`src/rtl/alu_arbiter.sv`:
```
// Two-requester round-robin front end for one shared external combinational ALU.
// Each accepted operation runs IDLE -> EXEC -> RESP and its result returns only to the issuer.
module alu_arbiter #(
    parameter int DATA_W = 32,
    parameter int OP_W   = 3
) (
    input  logic              clk,
    input  logic              rst,
    input  logic              req0_valid,
    output logic              req0_ready,
    input  logic [DATA_W-1:0] req0_a,
    input  logic [DATA_W-1:0] req0_b,
    input  logic [OP_W-1:0]   req0_op,
    input  logic              req1_valid,
    output logic              req1_ready,
    input  logic [DATA_W-1:0] req1_a,
    input  logic [DATA_W-1:0] req1_b,
    input  logic [OP_W-1:0]   req1_op,
    output logic              rsp0_valid,
    input  logic              rsp0_ready,
    output logic [DATA_W-1:0] rsp0_c,
    output logic              rsp1_valid,
    input  logic              rsp1_ready,
    output logic [DATA_W-1:0] rsp1_c,
    output logic [DATA_W-1:0] alu_a,
    output logic [DATA_W-1:0] alu_b,
    output logic [OP_W-1:0]   alu_op,
    input  logic [DATA_W-1:0] alu_c,
    output logic              busy
);

    localparam logic [1:0] IDLE = 2'd0;
    localparam logic [1:0] EXEC = 2'd1;
    localparam logic [1:0] RESP = 2'd2;

    logic [1:0]        state_reg, state_next;
    logic              rr_last_reg;
    logic              owner_reg;
    logic [DATA_W-1:0] alu_a_reg, alu_b_reg, result_reg;
    logic [OP_W-1:0]   alu_op_reg;
    logic              grant;
    logic              accept;
    logic [1:0]        rsp_ready_vec;
    logic [1:0]        rsp_valid_vec;
    logic [DATA_W-1:0] rsp_c_arr [2];

    assign rsp_ready_vec = {rsp1_ready, rsp0_ready};

    // With both valid, the requester not served last wins; otherwise the lone valid one.
    always_comb begin
        grant = req1_valid;
        if (req0_valid && req1_valid) begin
            grant = ~rr_last_reg;
        end
        // Ready is masked while rst is held so outputs read zero during reset.
        accept = (state_reg == IDLE) && (req0_valid || req1_valid) && !rst;
    end

    assign req0_ready = accept && !grant;
    assign req1_ready = accept && grant;

    always_comb begin
        state_next = state_reg;
        case (state_reg)
            IDLE:    if (accept) state_next = EXEC;
            EXEC:    state_next = RESP;
            RESP:    if (rsp_ready_vec[owner_reg]) state_next = IDLE;
            default: state_next = IDLE;
        endcase
    end

    always_ff @(posedge clk or posedge rst) begin
        if (rst) begin
            state_reg   <= IDLE;
            rr_last_reg <= 1'b1;
            owner_reg   <= 1'b0;
            alu_a_reg   <= '0;
            alu_b_reg   <= '0;
            alu_op_reg  <= '0;
            result_reg  <= '0;
        end else begin
            state_reg <= state_next;
            if (accept) begin
                alu_a_reg   <= grant ? req1_a  : req0_a;
                alu_b_reg   <= grant ? req1_b  : req0_b;
                alu_op_reg  <= grant ? req1_op : req0_op;
                owner_reg   <= grant;
                rr_last_reg <= grant;
            end
            if (state_reg == EXEC) begin
                result_reg <= alu_c;
            end
        end
    end

    // Result is steered to the owner only; the idle channel reads zero.
    generate
        for (genvar gi = 0; gi < 2; gi++) begin : g_rsp
            assign rsp_valid_vec[gi] = (state_reg == RESP) && (owner_reg == 1'(gi));
            assign rsp_c_arr[gi]     = rsp_valid_vec[gi] ? result_reg : '0;
        end
    endgenerate

    assign rsp0_valid = rsp_valid_vec[0];
    assign rsp1_valid = rsp_valid_vec[1];
    assign rsp0_c     = rsp_c_arr[0];
    assign rsp1_c     = rsp_c_arr[1];
    assign alu_a      = alu_a_reg;
    assign alu_b      = alu_b_reg;
    assign alu_op     = alu_op_reg;
    assign busy       = (state_reg != IDLE);

endmodule

```
`config.mk`:
```
export PLATFORM = ihp-sg13g2
export DESIGN_NAME = alu_arbiter
export DESIGN_NICKNAME = d
export VERILOG_FILES = /design/src/rtl/alu_arbiter.sv
export SDC_FILE = /design/constraint.sdc
export NUM_CORES = 1
export LEC_CHECK = 0
export BUFFER_PORTS_ARGS = -buffer_cell sg13g2_buf_2
export CELL_PAD_IN_SITES_DETAIL_PLACEMENT = 0
export CELL_PAD_IN_SITES_GLOBAL_PLACEMENT = 1
export CORE_ASPECT_RATIO = 1.1
export CORE_MARGIN = 17
export CORE_UTILIZATION = 40
export CTS_CLUSTER_DIAMETER = 150
export DETAILED_ROUTE_END_ITERATION = 10
export PLACE_DENSITY_LB_ADDON = 0.1
export SLEW_MARGIN = 5
export SYNTH_ARGS = -nofsm -noshare
export SYNTH_HDL_FRONTEND = slang
export SYNTH_SLANG_ARGS = --single-unit
```
`constraint.sdc`:
```
create_clock -name clk -period 3.2 [get_ports clk]
set_input_delay 0 -clock clk [delete_from_list [all_inputs] [get_ports clk]]
set_output_delay 0 -clock clk [all_outputs]
set_load 0.01 [all_outputs]
```
Word level (Yosys, flattened, before mapping) --
Index checks and enable logic that the tools add are counted.
Cells by class: muxes and demuxes 11, equal/unequal tests 4, bitwise logic cells 2, reductions and logical operators 13, $lt $le $gt $ge 1
Operators with widths (count):
- $mux W32 | 4
- $logic_and A1 B1 Y1 | 7
- $pmux W2 S3 | 1
- $mux W2 | 2
- $ne A2 B2 Y1 const B | 2
- $mux W1 | 3
- $mux W3 | 1
- $eq A2 B1 Y1 const B | 1
- $eq A2 B2 Y1 const B | 1
- $logic_not A1 Y1 | 2
- $logic_not A2 Y1 | 1
- $lt A1 B2 Y1 const B | 1
- $not A1 Y1 | 2
- $reduce_and A2 Y1 | 1
- $reduce_bool A2 Y1 | 1
- $logic_or A1 B1 Y1 | 1
Storage, ports and cells: register bits 103, logic and storage cells 38, input bits 172, output and inout bits 136

Longest topological paths before layout --
depth in word-level cells 5, depth in mapped cells 7, mapped depth without buffers 3

Least setup slack after synthesis --
No wires, ideal clock.
path type flip-flop to flip-flop, start point register state_reg[0], end point register alu_b_reg[20] (netlist: alu_b[20]), arrival 728 ps, period minus slack after synthesis 856 ps, buffers on the path 3, stages on the path, launching flop included 7, path slack 2344 ps, required time 3073 ps, library setup time 127 ps, cells stage by stage dfrbpq_1 or3_1 buf_4 buf_16 buf_16 o21ai_1 nand3_1
Between the ends: cells in the longest elaborated chain, start to end 3
Ends and longest elaborated chain:
- from (decl) | RTL line 36 | logic [1:0] state_reg, state_next;
- from (signal assigned) | RTL line 82 | state_reg <= state_next;
- $logic_not A2 Y1 | RTL line 56 | accept = (state_reg == IDLE) && (req0_valid || req1_valid) && !rst;
- $logic_and A1 B1 Y1 (2 in a row) | RTL line 56
- to (signal assigned) | RTL line 85 | alu_b_reg <= grant ? req1_b : req0_b;
- to (decl) | RTL line 39 | logic [DATA_W-1:0] alu_a_reg, alu_b_reg, result_reg;
No other way between the ends. A chain may end at the register's enable or synchronous reset.

Worst setup path after layout --
start point register state_reg[1], end point register alu_a_reg[0] (netlist: alu_a[0])
Between the ends: cells in the longest elaborated chain, start to end 3
Ends and longest elaborated chain:
- $logic_not A2 Y1 | RTL line 56
- $logic_and A1 B1 Y1 (2 in a row) | RTL line 56
- to (signal assigned) | RTL line 84 | alu_a_reg <= grant ? req1_a : req0_a;
- to (decl) | RTL line 39
No other way between the ends.

==> results.md <==
- Status: finished, violations left
- Failing checks: fanout limit
- Drt total wl: 31.9 mm
- CP max stage delay: between 0.3 and 0.4 ns
- Slew @ Worst Pin: 0.285 ns
- Register area share after synthesis: 48.6%
- Count leader, synth: nand4_1
- First-pass GRT wire length: ~48 mm
- #FFs+latches synth: roughly 100
- NetSw: about 1.6 mW
- Die Wd: approximately 190 µm
- TritonCTS clock tree: built
- Worst slew margin: about 90%
- Most frequent CP cell: buf_1
- Synth cell count leaders: nand4_1 (134), dfrbpq_1 (103), o21ai_1 (68)
- Clk slew on worst S/H paths: ~0.03 ns
- CP required: between 3 and 4 ns
- Fin worst setup slack: between 1 and 1.5 ns
- XOR/XNOR Fraction of Synth Area: 0%
- Post-synthesis simple-gate area fraction: approximately 27%
- Clock Tree Root: buf_8
- Proportion of layout cells with a drive suffix above 1: between 20% and 30%
- Clock Skew: ~0.0032 ns
- Post-DR vias/cell: about 5.9
- Post-DP HPWL: around 25 mm
- Die height: a little over 200 µm
- Vias in the first global route: 6827
- Area leader, netlist: dfrbpq_1
- Top layer reached by signal wires: Metal5
- Net Count, Synth: approximately 730
- Filler Cells Inserted: between 1000 and 1500
- GR Overflow Total: 0
- Initial antenna violation count: 0
- Cell count after synthesis: between 500 and 600
- Critical Path End Type: register
- CP bufs+invs: 5
- Comb pwr share: approximately 36%
- Crit-path max FO: 8
- Post-synthesis compound-gate area fraction: about 6.1%
- Worst setup SP type: register
- Routed Antenna Nets: 0
- Number of max-fanout violations in the final report: 1
- Mux share of post-synthesis cell area: under 10%
- CTS Sinks: 103
- Die Area: 0.0381 mm²
- DRT Pass-1 Iters: 5
- Vias: 6476
- Aggregate global-route resource usage: between 10% and 20%
- End-of-flow core utilization: 63.9%
- TritonCTS buffer count: 17
- Pin count of the biggest net entering global routing: 17
- DRC Markers: 0
- Number of diodes: 0
- Initial Util: 40.8%
- RSZ-0062 raised after global routing: no
- Crit Path Category: register to register
- Finish-stage setup viols: 0
- Family with the most delay on the worst path: buffers and inverters
- Max-slew violations: 0
- Iter 0 DRT Violations: ~300
- Reg power frac: around 46%
- Post-Layout Cell Count: approximately 1100
- Data arrival time of the worst path: about 2.1 ns
- Cell Count Post-Placement: 902
- Clock power frac: between 10% and 20%
- Wire length on Metal2: between 15 and 20 mm
- Max-cap check violation count: 0
- Htree depth: 4
- Cell internal pwr: 4.60 mW
- Hold_ws: roughly 0.067 ns
- Tcrit/Tclk final: 60.9%
- Tap cells: 0
- Hold WC Path Type: primary input to async pin
- Post-DR wirelength/cell: between 20 and 30 µm
- Core Box Area: around 0.025 mm²
- Pre-CTS setup slack: about 1.6 ns
- Peak Freq: approximately 510 MHz
- Critical path cell sequence: nor3_2 -> buf_1 -> buf_1 -> buf_1 -> buf_1 -> nand4_1 -> nand3_1 -> dlygate4sd3_1
- Top area cells in the synthesized netlist: dfrbpq_1 (49%), nand4_1 (14%), buf_8 (6.8%), o21ai_1 (5.9%), nand3_1 (5.9%)
- Metal4 wire len: between 1 and 1.5 mm
- Num ports: 308
- Maximum vdd drop: around 0.0043 V
- Top-area cell type share of the netlist area: around half
- Synthesized area: between 0.01 and 0.015 mm²
- Ys Warns: 1
- Post-route setup TNS: 0 ns
- Fin nets: roughly 1300
- Worst R2R Setup Slack: ~1.3 ns
- PwrDens: between 300 and 400 mW/mm²
- Clk Latency, worst-skew pair: between 0.2 and 0.3 ns
- Port Buffer Count: 307
- Top FF cell, synth: dfrbpq_1
- Netlist cell types: 22
- Critical path's slowest cell: dlygate4sd3_1
- GP Congestion: 0.616
- Area growth syn-to-layout: 56.7%
- Switching Fraction: 25.5%
- Metal3 wire len: about 15 mm
- Final worst path period need: around 2 ns
- Post-Syn Area per Cell: 18.5 µm²
- Rows: 44
- Clk buf depth: 2
- Hold violation count in the final report: 0
- LEAKAGE: ~730 nW
- Post-CTS setup buffers: 0
- Main combinational cell family by area after synthesis: simple AND/OR/NAND/NOR gates
==> worst paths after layout <==
check | endpoint | depth (start not counted) | startpoint
max in group asynchronous | alu_a[1] | 6 | rst
worst min register to register | rr_last_reg | 2 | rr_last_reg
worst max-delay path | alu_a[0] | 8 | state_reg[1]
worst max register to register | alu_a[0] | 8 | state_reg[1]
worst min-delay path | state_reg[1] | 2 | rst
min in group clk | state_reg[0] | 5 | rst
==> worst reg2reg max path, stage by stage (launching register included) <==
cell and delay [ns]:
dfrbpq_1 0.21, nor3_2 0.21, buf_1 0.22, buf_1 0.20, buf_1 0.18, buf_1 0.19
nand4_1 0.16, nand3_1 0.07, dlygate4sd3_1 0.37
==> final cells by class <==
type / count / area (µm²) / area share (%)
Multi-Input combinational cell: 381 / 4020 / 24.7
Sequential cell: 103 / 5050 / 31.0
Clock inverter: 9 / 49.0 / 0.301
Timing Repair Buffer: 586 / 6380 / 39.2
Inverter: 5 / 27.2 / 0.167
Clock buffer: 17 / 749 / 4.61
==> what timing repair did <==
action                    CTS  global route
hold endpoints to repair  100             0
hold buffers              173             0
gates resized for setup     0             0
==> layer usage <==
| layer | GRT usage (%) | up-vias |
|---|---|---|
| Metal5 | 0 | - |
| Metal4 | 0.386 | 6 |
| Metal3 | 18.0 | 217 |
| Metal2 | 26.7 | 3015 |
| Metal1 | - | 3238 |
==> cell families after synthesis <==
family,count (synthesis)
buffers and inverters,78
AND/OR/NAND/NOR,278
multiplexers,33
AO/OA/AOI/OAI,70
flip-flops,103
==> power groups by stage <==
| stage | sequential, mW | combinational, mW | clock (mW) |
|---|---|---|---|
| after global routing | 2.89 | 2.39 | 1.21 |
| after detailed placement | 2.85 | 1.61 | 0 |
| after floorplan | 2.86 | 1.06 | 0 |
| final | 2.84 | 2.20 | 1.14 |
| after global placement | 2.84 | 1.59 | 0 |
| after CTS | 2.84 | 2.18 | 1.16 |
==> cell usage in the layout (no fill, tap or decap), types with 2 or more instances in the layout <==
cell,n
mux2_1,33
o21ai_1,68
inv_1,14
buf_2,307
buf_1,106
nand4_1,134
dlygate4sd3_1,173
nand2b_1,3
dfrbpq_1,103
and3_1,2
and2_1,64
buf_16,16
nor2_2,2
nand3_1,67
a21oi_1,2
==> metrics by stage <==
stage	total power [mW]	cell area, µm²
after floorplan	3.92	10400
after global placement	4.43	12600
after detailed placement	4.46	12600
after CTS	6.18	16300
after global routing	6.48	16300
final	6.18	16300
Note: power is estimated with default switching activity, not from simulation.
